## config.mk

```make
export PLATFORM = asap7
export DESIGN_NAME = ace_snoop_responder_flat
export DESIGN_NICKNAME = d
export VERILOG_FILES = /design/src/rtl/ace_snoop_pkg.sv /design/src/rtl/ace_snoop_responder_if.sv /design/src/rtl/ace_snoop_responder_decide.sv /design/src/rtl/ace_snoop_responder.sv /design/src/flat_wrapper.sv
export SDC_FILE = /design/constraint.sdc
export NUM_CORES = 1
export LEC_CHECK = 0
export ABC_AREA = 1
export BUFFER_PORTS_ARGS = -buffer_cell BUFx2_ASAP7_75t_R
export CAP_MARGIN = 30
export CORE_MARGIN = 1.5
export CORE_UTILIZATION = 57
export CORNER = TC
export CTS_BUF_LIST = BUFx4_ASAP7_75t_R BUFx8_ASAP7_75t_R BUFx16f_ASAP7_75t_R
export CTS_CLUSTER_SIZE = 25
export DETAILED_ROUTE_END_ITERATION = 16
export PLACE_DENSITY = 0.95
export REMOVE_ABC_BUFFERS = 1
export SYNTH_ARGS = -nofsm -noshare
export SYNTH_HDL_FRONTEND = slang
export SYNTH_HIERARCHICAL = 1
export SYNTH_MINIMUM_KEEP_SIZE = 0
export SYNTH_SLANG_ARGS = --single-unit
```

## constraint.sdc

```tcl
# times in ps, capacitances in fF
create_clock -name clk -period 745 [get_ports clk]
set_input_delay 74.5 -clock clk [delete_from_list [all_inputs] [get_ports clk]]
set_output_delay 74.5 -clock clk [all_outputs]
set_load 0.5 [all_outputs]
```

## src/rtl/ace_snoop_pkg.sv

```systemverilog
// ace_snoop_pkg: shared types and constants for the ACE snoop responder.
package ace_snoop_pkg;
  typedef enum logic [1:0] {MESI_I = 2'b00, MESI_S = 2'b01, MESI_E = 2'b10, MESI_M = 2'b11} mesi_e;
  typedef enum logic [3:0] {
    SNP_READ_ONCE     = 4'b0000,
    SNP_READ_SHARED   = 4'b0001,
    SNP_READ_CLEAN    = 4'b0010,
    SNP_READ_NSD      = 4'b0011,
    SNP_READ_UNIQUE   = 4'b0111,
    SNP_CLEAN_SHARED  = 4'b1000,
    SNP_CLEAN_INVALID = 4'b1001,
    SNP_MAKE_INVALID  = 4'b1101
  } ac_snoop_e;
  localparam int CR_DT  = 0;
  localparam int CR_ERR = 1;
  localparam int CR_PD  = 2;
  localparam int CR_IS  = 3;
  localparam int CR_WU  = 4;
  typedef enum logic [2:0] {IDLE, GRANT, LOOKUP, RESP, DATA, UPDATE} snp_fsm_e;
endpackage

```

## src/rtl/ace_snoop_responder_if.sv

```systemverilog
// ace_snoop_responder_if: AC/CR/CD snoop channels plus the cache-array access port.
interface ace_snoop_responder_if #(parameter int WIDTH_A = 32, parameter int WIDTH_D = 32, parameter int LINE_WORDS = 4);
  logic                          AC_VALID;
  logic [3:0]                    AC_SNOOP;
  logic [2:0]                    AC_PROT;
  logic [WIDTH_A-1:0]            AC_ADDR;
  logic                          AC_READY;
  logic                          CR_READY;
  logic                          CR_VALID;
  logic [4:0]                    CR_RESP;
  logic                          CD_READY;
  logic                          CD_VALID;
  logic                          CD_LAST;
  logic [WIDTH_D-1:0]            CD_DATA;
  logic                          snp_req;
  logic                          snp_gnt;
  logic [WIDTH_A-1:0]            snp_addr;
  logic                          snp_hit;
  logic [1:0]                    snp_state;
  logic                          snp_rd_en;
  logic [$clog2(LINE_WORDS)-1:0] snp_word;
  logic [WIDTH_D-1:0]            snp_rdata;
  logic                          snp_upd;
  logic [1:0]                    snp_new_state;
  modport slave (
    input  AC_VALID, AC_SNOOP, AC_PROT, AC_ADDR, CR_READY, CD_READY, snp_gnt, snp_hit, snp_state, snp_rdata,
    output AC_READY, CR_VALID, CR_RESP, CD_VALID, CD_LAST, CD_DATA, snp_req, snp_addr, snp_rd_en, snp_word,
           snp_upd, snp_new_state
  );
  modport master (
    output AC_VALID, AC_SNOOP, AC_PROT, AC_ADDR, CR_READY, CD_READY, snp_gnt, snp_hit, snp_state, snp_rdata,
    input  AC_READY, CR_VALID, CR_RESP, CD_VALID, CD_LAST, CD_DATA, snp_req, snp_addr, snp_rd_en, snp_word,
           snp_upd, snp_new_state
  );
endinterface

```

## src/rtl/ace_snoop_responder_decide.sv

```systemverilog
// snoop_decide: opcode+hit+MESI state -> CR_RESP, data transfer, new state, update strobe.
// SNOOP_UNSUPP_ERR_EN: unsupported opcodes answer Error instead of a plain miss.
module snoop_decide
  import ace_snoop_pkg::*;
(
  input  logic [3:0] op_i,
  input  logic       hit_i,
  input  mesi_e      state_i,
  output logic [4:0] resp_o,
  output logic       dt_o,
  output mesi_e      new_state_o,
  output logic       upd_o
);
  logic h, u, d, sup;
  logic [4:0] r;
  mesi_e ns;
  assign h = hit_i && state_i != MESI_I;
  assign u = state_i inside {MESI_E, MESI_M};
  assign d = state_i == MESI_M;
  always_comb begin
    sup = 1'b1;
    r = '0;
    ns = state_i;
    case (op_i)
      SNP_READ_ONCE: r = {u, 1'b1, 1'b0, 1'b0, 1'b1};
      SNP_READ_SHARED, SNP_READ_CLEAN, SNP_READ_NSD: begin
        r = {u, 1'b1, d, 1'b0, 1'b1};
        ns = MESI_S;
      end
      SNP_READ_UNIQUE: begin
        r = {u, 1'b0, d, 1'b0, 1'b1};
        ns = MESI_I;
      end
      SNP_CLEAN_INVALID: begin
        r = {u, 1'b0, d, 1'b0, d};
        ns = MESI_I;
      end
      SNP_CLEAN_SHARED: begin
        r = {u, 1'b1, d, 1'b0, d};
        ns = MESI_S;
      end
      SNP_MAKE_INVALID: begin
        r = {u, 4'b0000};
        ns = MESI_I;
      end
      default: sup = 1'b0;
    endcase
  end
`ifdef SNOOP_UNSUPP_ERR_EN
  assign resp_o = !sup ? 5'b00010 : h ? r : '0;
`else
  assign resp_o = (sup && h) ? r : '0;
`endif
  assign dt_o        = resp_o[CR_DT];
  assign new_state_o = (sup && h) ? ns : state_i;
  assign upd_o       = sup && h && ns != state_i;
endmodule

```

## src/rtl/ace_snoop_responder.sv

```systemverilog
// ace_snoop_responder: services one ACE snoop at a time against the L1 data cache arrays.
module ace_snoop_responder
  import ace_snoop_pkg::*;
#(
  parameter int WIDTH_A    = 32,
  parameter int WIDTH_D    = 32,
  parameter int LINE_WORDS = 4
) (
  input logic clk,
  input logic rst,
  ace_snoop_responder_if.slave bus
);
  localparam int WW = $clog2(LINE_WORDS);
  localparam int OFF = $clog2(LINE_WORDS * WIDTH_D / 8);
  localparam logic [WIDTH_A-1:0] LINE_MASK = ~WIDTH_A'((1 << OFF) - 1);
  snp_fsm_e           state_q;
  logic [3:0]         op_q;
  logic [WIDTH_A-1:0] addr_q;
  logic [4:0]         resp_q, resp_d;
  logic               dt_q, dt_d, upd_need_q, upd_d;
  mesi_e              ns_q, ns_d;
  logic               ac_ready_q, snp_req_q, cr_valid_q, rd_q, pend_q, cd_valid_q, cd_last_q, upd_q;
  logic [WW-1:0]      word_q;
  logic [WIDTH_D-1:0] cd_data_q;
  logic               rd_en;
  logic               unused_prot;
  snoop_decide u_decide (
    .op_i       (op_q),
    .hit_i      (bus.snp_hit),
    .state_i    (mesi_e'(bus.snp_state)),
    .resp_o     (resp_d),
    .dt_o       (dt_d),
    .new_state_o(ns_d),
    .upd_o      (upd_d)
  );
  // next word is read either to start the line or in the handshake cycle of the previous beat
  assign rd_en = state_q == DATA && (rd_q || (cd_valid_q && bus.CD_READY && !cd_last_q));
  assign unused_prot        = ^bus.AC_PROT;
  assign bus.AC_READY       = ac_ready_q;
  assign bus.CR_VALID       = cr_valid_q;
  assign bus.CR_RESP        = resp_q;
  assign bus.CD_VALID       = cd_valid_q;
  assign bus.CD_LAST        = cd_last_q;
  assign bus.CD_DATA        = cd_data_q;
  assign bus.snp_req        = snp_req_q;
  assign bus.snp_addr       = addr_q;
  assign bus.snp_rd_en      = rd_en;
  assign bus.snp_word       = word_q;
  assign bus.snp_upd        = upd_q;
  assign bus.snp_new_state  = ns_q;
  always_ff @(posedge clk or posedge rst) begin
    if (rst) begin
      state_q    <= IDLE;
      op_q       <= '0;
      addr_q     <= '0;
      resp_q     <= '0;
      dt_q       <= 1'b0;
      upd_need_q <= 1'b0;
      ns_q       <= MESI_I;
      ac_ready_q <= 1'b0;
      snp_req_q  <= 1'b0;
      cr_valid_q <= 1'b0;
      rd_q       <= 1'b0;
      pend_q     <= 1'b0;
      cd_valid_q <= 1'b0;
      cd_last_q  <= 1'b0;
      upd_q      <= 1'b0;
      word_q     <= '0;
      cd_data_q  <= '0;
    end else begin
      case (state_q)
        IDLE: begin
          ac_ready_q <= !(bus.AC_VALID && ac_ready_q);
          if (bus.AC_VALID && ac_ready_q) begin
            op_q      <= bus.AC_SNOOP;
            addr_q    <= bus.AC_ADDR & LINE_MASK;
            snp_req_q <= 1'b1;
            state_q   <= GRANT;
          end
        end
        GRANT: state_q <= bus.snp_gnt ? LOOKUP : GRANT;
        LOOKUP: begin
          resp_q     <= resp_d;
          dt_q       <= dt_d;
          upd_need_q <= upd_d;
          ns_q       <= ns_d;
          cr_valid_q <= 1'b1;
          state_q    <= RESP;
        end
        RESP: if (bus.CR_READY) begin
          cr_valid_q <= 1'b0;
          rd_q       <= dt_q;
          word_q     <= '0;
          upd_q      <= !dt_q && upd_need_q;
          state_q    <= dt_q ? DATA : UPDATE;
        end
        DATA: begin
          rd_q   <= 1'b0;
          pend_q <= rd_en;
          if (rd_en) word_q <= word_q + WW'(1);
          if (pend_q) begin
            cd_data_q  <= bus.snp_rdata;
            cd_valid_q <= 1'b1;
            cd_last_q  <= word_q == '0;
          end else if (cd_valid_q && bus.CD_READY) begin
            cd_valid_q <= 1'b0;
            cd_last_q  <= 1'b0;
            upd_q      <= cd_last_q && upd_need_q;
            state_q    <= cd_last_q ? UPDATE : DATA;
          end
        end
        UPDATE: begin
          upd_q     <= 1'b0;
          snp_req_q <= 1'b0;
          state_q   <= IDLE;
        end
        default: state_q <= IDLE;
      endcase
    end
  end
endmodule

```

## src/flat_wrapper.sv

```systemverilog
// flat-port wrapper written by rule: the top's interface ports become plain ports
module ace_snoop_responder_flat import ace_snoop_pkg::*;
#(
  parameter int WIDTH_A    = 32,
  parameter int WIDTH_D    = 32,
  parameter int LINE_WORDS = 4
)
  (clk, rst, bus_AC_VALID, bus_AC_SNOOP, bus_AC_PROT, bus_AC_ADDR, bus_CR_READY, bus_CD_READY, bus_snp_gnt, bus_snp_hit, bus_snp_state, bus_snp_rdata, bus_AC_READY, bus_CR_VALID, bus_CR_RESP, bus_CD_VALID, bus_CD_LAST, bus_CD_DATA, bus_snp_req, bus_snp_addr, bus_snp_rd_en, bus_snp_word, bus_snp_upd, bus_snp_new_state);
  ace_snoop_responder_if #(.WIDTH_A(WIDTH_A), .WIDTH_D(WIDTH_D), .LINE_WORDS(LINE_WORDS)) bus_i ();
  input logic clk;
  input logic rst;
  input wire logic [$bits(bus_i.AC_VALID)-1:0] bus_AC_VALID;
  input wire logic [$bits(bus_i.AC_SNOOP)-1:0] bus_AC_SNOOP;
  input wire logic [$bits(bus_i.AC_PROT)-1:0] bus_AC_PROT;
  input wire logic [$bits(bus_i.AC_ADDR)-1:0] bus_AC_ADDR;
  input wire logic [$bits(bus_i.CR_READY)-1:0] bus_CR_READY;
  input wire logic [$bits(bus_i.CD_READY)-1:0] bus_CD_READY;
  input wire logic [$bits(bus_i.snp_gnt)-1:0] bus_snp_gnt;
  input wire logic [$bits(bus_i.snp_hit)-1:0] bus_snp_hit;
  input wire logic [$bits(bus_i.snp_state)-1:0] bus_snp_state;
  input wire logic [$bits(bus_i.snp_rdata)-1:0] bus_snp_rdata;
  output wire logic [$bits(bus_i.AC_READY)-1:0] bus_AC_READY;
  output wire logic [$bits(bus_i.CR_VALID)-1:0] bus_CR_VALID;
  output wire logic [$bits(bus_i.CR_RESP)-1:0] bus_CR_RESP;
  output wire logic [$bits(bus_i.CD_VALID)-1:0] bus_CD_VALID;
  output wire logic [$bits(bus_i.CD_LAST)-1:0] bus_CD_LAST;
  output wire logic [$bits(bus_i.CD_DATA)-1:0] bus_CD_DATA;
  output wire logic [$bits(bus_i.snp_req)-1:0] bus_snp_req;
  output wire logic [$bits(bus_i.snp_addr)-1:0] bus_snp_addr;
  output wire logic [$bits(bus_i.snp_rd_en)-1:0] bus_snp_rd_en;
  output wire logic [$bits(bus_i.snp_word)-1:0] bus_snp_word;
  output wire logic [$bits(bus_i.snp_upd)-1:0] bus_snp_upd;
  output wire logic [$bits(bus_i.snp_new_state)-1:0] bus_snp_new_state;
  assign bus_i.AC_VALID = bus_AC_VALID;
  assign bus_i.AC_SNOOP = bus_AC_SNOOP;
  assign bus_i.AC_PROT = bus_AC_PROT;
  assign bus_i.AC_ADDR = bus_AC_ADDR;
  assign bus_i.CR_READY = bus_CR_READY;
  assign bus_i.CD_READY = bus_CD_READY;
  assign bus_i.snp_gnt = bus_snp_gnt;
  assign bus_i.snp_hit = bus_snp_hit;
  assign bus_i.snp_state = bus_snp_state;
  assign bus_i.snp_rdata = bus_snp_rdata;
  assign bus_AC_READY = bus_i.AC_READY;
  assign bus_CR_VALID = bus_i.CR_VALID;
  assign bus_CR_RESP = bus_i.CR_RESP;
  assign bus_CD_VALID = bus_i.CD_VALID;
  assign bus_CD_LAST = bus_i.CD_LAST;
  assign bus_CD_DATA = bus_i.CD_DATA;
  assign bus_snp_req = bus_i.snp_req;
  assign bus_snp_addr = bus_i.snp_addr;
  assign bus_snp_rd_en = bus_i.snp_rd_en;
  assign bus_snp_word = bus_i.snp_word;
  assign bus_snp_upd = bus_i.snp_upd;
  assign bus_snp_new_state = bus_i.snp_new_state;
  ace_snoop_responder #(.WIDTH_A(WIDTH_A), .WIDTH_D(WIDTH_D), .LINE_WORDS(LINE_WORDS)) u_core (.clk(clk), .rst(rst), .bus(bus_i));
endmodule
```

==> results of run 1 <==
-- layer usage --
layer  vias up  share of wire (%)  routed length (um)  track usage (%)
M4         110                 10                 135             3.85
M5           0                6.6                  86             3.96
M6           0                  0                   0                0
M7           -                  0                   0                0
M1        1768                  -                   -                -
M2        2337                 31                 406             16.0
M3         308                 52                 669             17.9
-- registers in the layout (all words and copies together) (netlist names), 2 cells and up --
| register | cells |
|---|---|
| u_core/op_q | 4 |
| u_core/bus.snp_new_state | 2 |
| u_core/bus.snp_addr | 28 |
| u_core/bus.CR_RESP | 5 |
| u_core/bus.snp_word | 2 |
| u_core/bus.CD_DATA | 32 |
| u_core/state_q | 3 |
-- logic make-up after synthesis --
family | count (synthesis) | share of synthesized area (%)
other | 3 | 0.201
buffers and inverters | 126 | 12.2
AOI/OAI and AO/OA | 106 | 15.7
DFF | 86 | 49.9
and+or+nand+nor | 147 | 22.0
-- layout make-up --
cell class,instances,area (sq um)
clock buffers,10,1.09
flip-flops and latches,86,32.6
clock inverters,6,0.437
tie cells,91,3.98
well taps,78,2.27
inverters,98,4.49
fillers,596,31.5
multi-input cells,253,24.6
repair buffers,151,11.1
-- report_power, final --
| part | total (uW) | leakage [uW] | switching (uW) | internal (uW) |
|---|---|---|---|---|
| registers | 276 | 0.0145 | 51.8 | 224 |
| logic | 340 | 0.0333 | 174 | 165 |
| clock network | 76.1 | 0.00177 | 46.8 | 29.3 |
-- worst max-delay path, stage by stage (launching register included) --
cell and delay (ps):
DFFASRHQNx1 94, INVx2 31, NOR2x1 26, INVx1 16, NOR2x1 114, BUFx3 88
NOR2x1 23, AO21x1 26
-- cells in the final DEF (no fill, tap or decap), drive strengths merged, types with 6 or more instances in the layout --
| master | n |
|---|---|
| INV | 104 |
| NOR3 | 6 |
| OAI21 | 15 |
| NOR2 | 86 |
| AND3 | 11 |
| NAND2 | 32 |
| AO21 | 79 |
| TIEHI | 86 |
| DFFASRHQN | 86 |
| AOI21 | 8 |
| BUF | 161 |
-- final timing paths --
check                                                 endpoint  slack (ps)  cells after the start
max                        u_core/bus.snp_addr[25]$_DFFE_PP0P_         304                      7
min                         u_core/bus.CD_DATA[26]$_DFFE_PP0P_          27                      2
max reg2reg                u_core/bus.snp_addr[25]$_DFFE_PP0P_         304                      7
min reg2reg                    u_core/bus.AC_READY$_DFFE_PP0P_          58                      1
max in group asynchronous      u_core/bus.CR_VALID$_DFFE_PP0P_         558                      3
min in group asynchronous  u_core/bus.snp_addr[24]$_DFFE_PP0P_          43                      2
-- stage by stage --
step | setup slack (ps) | instances | hold slack [ps] | utilization [%]
after floorplan | 309 | 528 | 55.1 | -
after global placement | 327 | 757 | 56.8 | 70.5
after detailed placement | 317 | 757 | 57.5 | 70.5
after CTS | 313 | 773 | 25.3 | 71.9
after global routing | 289 | 773 | 21.8 | 71.9
final | 304 | 773 | 26.9 | 71.9
==> metrics.cfg, run 1 <==
[outcome]
outcome = completed

[power]
power_density_mw_per_mm2 = 8590
p_total_uw = 692
ir_worst_vdd_uv = 3490
p_leak_uw = 0.0496

[layout]
area_growth_pct = 23.4
final_nets = 770
postLayoutCellArea_sq_um = 80.5
drive_above_1_share_pct = 28.1
diodes = 0

[worst_hold_path]
hold_path.class = primary input to register
min-delay-start = bus_snp_rdata[26]

[synth]
ys_top_cells_by_count = 93 x INVx1, 86 x DFFASRHQNx1, 81 x NOR2x1
synth_area_leaders = DFFASRHQNx1 50%, NOR2x1 11%, AO21x1 9.8%
syn_avg_cell_area_sq_um = 0.139
synth_top_area_cell = DFFASRHQNx1
ys_seq_elements = 86
synth-async-reset-ratio_pct = 100
post-synth-top-count-cell = INVx1
seq_area_frac_synth_pct = 49.9
synthFlopType = DFFASRHQNx1
yosysWarnings = 34
synth_cell_types = 31
yosys.area.top_type_share_pct = 49.9
synthCells = 468
syn_area_sq_um = 65.3

[floorplanning]
die_y_um = 13.7
dieArea_sq_um = 188
io_pins = 160
die_w_um = 13.7
num_rows = 39
core_region_area_sq_um = 112
initial_core_util_pct = 58.3

[critical_path]
timing.rr.start = u_core/state_q[2]$_DFFE_PP0P_
path_max_fanout = 35
critPathLaunch = u_core/state_q[2]$_DFFE_PP0P_
crit_arrival_ps = 501
timing.setup.critical_path_class = register to register
end_kind = register
crit_path_start_kind = register
critPathRequiredTime_ps = 804

[global_route]
grt_max_degree = 61
grt_usage_pct = 8.51
grt-ovfl-total = 0
grt_pass1_wl_mm = 2.13
grt_pass1_vias = 4451

[clock_tree]
cts_resized = 0
htree_levels = 3
ctsHoldBuffers = 0
cts-root-buf = BUFx4
clkLatencyLatePin_ps = 63
postCtsSetupRepairBufs = 0
cts.sink_count = 86
cts_tree = built
cts_made_buffers = 9
clkTransAtPathRegs_ps = 27
cts_max_path_buffers = 2

[drt]
postRouteAntennaNets = 0
routed_wl_mm = 1.30
drc_errors = 0
vias_per_cell = 5.85
routed-via-count = 4523
firstDrtPassIters = 3
post_drt_wl_per_cell_um = 1.68
drtIter0Drc = 85

[job]
cap_violations = 0

[placed_design]
placed_cell_area_sq_um = 79.0
routabilityCongestion = 0.562
dp_hpwl_mm = 1.06
io_buffers = 148

[timing]
period_share_pct = 59.3
post-route-min-period_ps = 441
fmax_mhz = 2270
relSlewSlack_pct = 18.6
setup_viol = 0
final-hold-violation-count = 0
worst_pin_slew_ps = 261
skew_ps = 3.77
slew_viol_final = 0
tns_ps = 0
rsz0062_at_grt = false

No activity file was read; power rests on OpenSTA's default activity.
==> run 2, diff against run 1 <==
--- a/config.mk
+++ b/config.mk
@@ -5,16 +5,16 @@
 export SDC_FILE = /design/constraint.sdc
 export NUM_CORES = 1
 export LEC_CHECK = 0
-export ABC_AREA = 1
+export ABC_AREA = 0
 export BUFFER_PORTS_ARGS = -buffer_cell BUFx2_ASAP7_75t_R
 export CAP_MARGIN = 30
 export CORE_MARGIN = 1.5
-export CORE_UTILIZATION = 57
+export CORE_UTILIZATION = 47
 export CORNER = TC
 export CTS_BUF_LIST = BUFx4_ASAP7_75t_R BUFx8_ASAP7_75t_R BUFx16f_ASAP7_75t_R
 export CTS_CLUSTER_SIZE = 25
 export DETAILED_ROUTE_END_ITERATION = 16
-export PLACE_DENSITY = 0.95
+export PLACE_DENSITY = 0.88
 export REMOVE_ABC_BUFFERS = 1
 export SYNTH_ARGS = -nofsm -noshare
 export SYNTH_HDL_FRONTEND = slang
==> constraint.sdc (replaced) <==
# times in ps, capacitances in fF
create_clock -name clk -period 400 [get_ports clk]
set_input_delay 40 -clock clk [delete_from_list [all_inputs] [get_ports clk]]
set_output_delay 40 -clock clk [all_outputs]
set_load 0.5 [all_outputs]
==> run 2 against run 1 <==
Net effect:
- global-route usage is 0.40 points lower
- critical path type is now register to output port
- clock power is 85% higher
- area after synthesis is 6.3% lower
- critical path depth is 3 lower
- routed wire length is 4.2% higher
- cell count is 4.3% higher
- non-clock buffer count is 65 higher
- final area is 2.2% higher
- sequential cell count stayed put
- via count is 4.4% higher
- first-iteration DRC count is 25% lower
- utilization is 6.6 points lower
==> metrics.cfg, run 2 <==
[placed_design]
placed_cell_area_sq_um = 76.2  ; -3.5%
io_buffers = 148  ; unchanged
place_inst = 729  ; -3.7%
routabilityCongestion = 0.547  ; -2.7%
dp_hpwl_mm = 1.00  ; -5.7%

[critical_path]
critPathLaunch = u_core/state_q[1]$_DFFE_PP0P_
timing.rr.start = u_core/state_q[1]$_DFFE_PP0P_
crit_end = bus_snp_rd_en
cp.depth = 4  ; -3
critical_path.max_stage_delay_ps = 103  ; -11 ps
path_cells = NAND2x2, NOR2x1, AND2x2, BUFx2
crit_buf_inv = 1  ; -2
end_kind = output port
reg2reg_setup_slack_ps = 92  ; -211 ps
crit_arrival_ps = 302  ; -198 ps
crit_path_start_kind = register
rr_worst_depth = 5  ; -2
timing.setup.critical_path_class = register to output port
slowest_stage = DFFASRHQNx1
path_max_fanout = 12  ; -66%
crit_family = simple AND/OR/NAND/NOR gates
worstReg2RegEnd = u_core/bus.CD_DATA[10]$_DFFE_PP0P_
critPathRequiredTime_ps = 360  ; -444 ps

[drt]
wl_m4_um = 132  ; -2.2%
drtIter0Drc = 64  ; -25%
vias_per_cell = 5.86  ; +0.15%
postRouteAntennaNets = 0  ; unchanged
routed-via-count = 4723  ; +4.4%
routed_wl_mm = 1.35  ; +4.2%
m3_length_um = 708  ; +5.8%
drc_errors = 0  ; unchanged
m2_length_um = 429  ; +5.7%
post_drt_wl_per_cell_um = 1.68  ; about the same
firstDrtPassIters = 4  ; +1

[layout]
final_cell_mix = 212 x BUFx2, 90 x INVx1, 86 x DFFASRHQNx1, 86 x TIEHIx1
largest_reg_flops = 32  ; unchanged
mostFrequentLayoutCell = BUFx2
drive_above_1_share_pct = 45.2  ; +17 points
final_nets = 802  ; +4.2%
postLayoutCellArea_sq_um = 82.3  ; +2.2%
area_growth_pct = 34.6
final-instance-count-excl-fill = 806  ; +4.3%
diodes = 0  ; unchanged

[global_route]
grt_max_degree = 67  ; +9.8%
grt-ovfl-total = 0  ; unchanged
grt_pass1_wl_mm = 2.23  ; +4.6%
grt_pass1_vias = 4716  ; +6.0%
grt_usage_pct = 8.11  ; -0.40 points

[power]
p_switching_uw = 422  ; +55%
power_frac_clock_pct = 11.3  ; +0.3 points
seq_power_share_pct = 42.5  ; +2.6 points
ir_worst_vdd_uv = 4650  ; +33%
p_comb_share_pct = 46.2  ; -2.9 points
p_total_uw = 1250  ; +81%
swShare_pct = 33.8  ; -5.7 points
power_density_mw_per_mm2 = 15200  ; +77%
power.internal_uw = 829  ; +98%
p_leak_uw = 0.0539  ; +8.8%

[synth]
yosysWarnings = 34  ; unchanged
synth_area_leaders = DFFASRHQNx1 53%, OA21x2 14%, NAND2x1 12%
ys_seq_elements = 86  ; unchanged
ys_top_cells_by_count = 91 x INVx1, 86 x DFFASRHQNx1, 82 x NAND2x1, 82 x OA21x2, 14 x BUFx2
syn_avg_cell_area_sq_um = 0.141  ; +1.0%
seq_area_frac_synth_pct = 53.3  ; +3.4 points
synth-async-reset-ratio_pct = 100  ; unchanged
synthFlopType = DFFASRHQNx1
yosys.area_share.simple_pct = 16.7  ; -5.3 points
synth_comb_area_leader = compound AO/OA/AOI/OAI gates
synth_top_area_cell = DFFASRHQNx1
syn_area_sq_um = 61.1  ; -6.3%
synth-xor-area-share_pct = 0.262  ; +0.26 points
synthCells = 434  ; -7.3%
synth_fa_ha_area_share_pct = 0  ; unchanged
post-synth-top-count-cell = INVx1
synth-compound-area-share_pct = 18.9  ; +3.2 points
yosys.area.top_type_share_pct = 53.3  ; +3.4 points
synth_cell_types = 29  ; -6.5%

[timing]
period_share_pct = 85.5
final-hold-violation-count = 0  ; unchanged
setup_viol = 0  ; unchanged
relSlewSlack_pct = 39.0  ; +20 points
slew_viol_final = 0  ; unchanged
fmax_mhz = 2920
tns_ps = 0  ; unchanged
post-route-min-period_ps = 342
rsz0062_at_grt = false
worst_pin_slew_ps = 195  ; -65.2 ps
skew_ps = 3.87  ; +0.0980 ps

[floorplanning]
core_region_area_sq_um = 126  ; +13%
initial_core_util_pct = 48.5  ; -9.8 points
die_w_um = 14.4  ; +5.1%
io_pins = 160  ; unchanged
dieArea_sq_um = 208  ; +11%
die_y_um = 14.4  ; +5.1%
num_rows = 41  ; +5.1%

[outcome]
outcome = completed

[clock_tree]
cts_tree = built
htree_levels = 3  ; unchanged
clkTransAtPathRegs_ps = 24  ; -3 ps
postCtsSetupRepairBufs = 0  ; unchanged
cts.sink_count = 86  ; unchanged
cts_max_path_buffers = 2  ; unchanged
cts-root-buf = BUFx4
cts_made_buffers = 9  ; unchanged
clkLatencyLatePin_ps = 63  ; about the same

[worst_hold_path]
hold_path.class = primary input to register
min-delay-start = bus_CD_READY

[job]
cap_violations = 0  ; unchanged

-- run 2: cell types whose count changed in the layout (fill, tap and decap cells not counted), moves of 6 or more --
cell | before | now
OA21x2 | 1 | 82
BUFx2 | 148 | 212
NAND2x1 | 26 | 82
NOR2x1 | 81 | 2
AO21x2 | 6 | 0
OAI21x1 | 15 | 6
NOR3x1 | 6 | 0
AO21x1 | 73 | 10
-- run 2: area by class of cell --
class / instances / area, sq um
clock buffers: 12 / 1.37
repair buffers: 216 / 15.9
inverters: 92 / 4.05
well taps: 82 / 2.39
fillers: 611 / 43.8
clock inverters: 1 / 0.0875
flip-flops and latches: 86 / 32.6
tie cells: 91 / 3.98
multi-input cells: 226 / 21.9
-- run 2: worst min-delay path, delay by kind of cell --
family	cells	cell delay, ps
buffers and inverters	1	17
and+or+nand+nor	1	8
AOI/OAI and AO/OA	1	19
-- run 2: power by group through the flow --
stage	clock network, uW	logic (uW)	registers (uW)
after detailed placement	0	567	538
after global routing	151	612	541
after CTS	143	580	531
final	141	578	532
after global placement	0	556	535
after floorplan	0	405	525
-- run 2: cells by family (layout without fill, tap and decap cells) --
logic type	Yosys count	in the layout
AOI/OAI and AO/OA	110	110
buffers and inverters	119	321
xor gates and xnor gates	1	1
and+or+nand+nor	115	115
DFF	86	86
other	3	91
-- run 2: how the worst min path moves through the flow --
stage,to,slack [ps],cells after the start
after floorplan,u_core/bus.CD_DATA[0]$_DFFE_PP0P_,51,1
after global placement,u_core/bus.CR_VALID$_DFFE_PP0P_,57,1
after detailed placement,u_core/bus.CR_VALID$_DFFE_PP0P_,58,1
after CTS,u_core/bus.CD_VALID$_DFFE_PP0P_,2,3
after global routing,u_core/bus.CD_VALID$_DFFE_PP0P_,0.4,3
final,u_core/bus.CD_VALID$_DFFE_PP0P_,4,3
-- run 2: metal layers --
metal,vias up,GRT usage (%),part of all wire [%]
M1,1813,-,-
M2,2506,15.7,32
M3,309,17.2,52
M4,95,3.04,9.8
M5,0,3.78,6.1
M6,0,0,0
M7,-,0,0
-- run 2: through the flow --
| stage | setup WS [ps] | utilization (%) | hold WS, ps |
|---|---|---|---|
| 3_5_place_dp | 102 | 60.4 | 57.6 |
| 4_1_cts | 60.4 | 65.3 | 1.87 |
| 3_3_place_gp | 109 | 60.4 | 56.9 |
| 6_report | 57.9 | 65.3 | 3.91 |
| 5_1_grt | 45.7 | 65.3 | 0.359 |
| 2_1_floorplan | -41.5 | - | 50.7 |
-- run 2: what timing repair did --
| action | 4_1_cts | 5_1_grt |
|---|---|---|
| endpoints found under the hold margin | 64 | 0 |
| gates resized for setup | 0 | 0 |
| hold buffers | 64 | 0 |
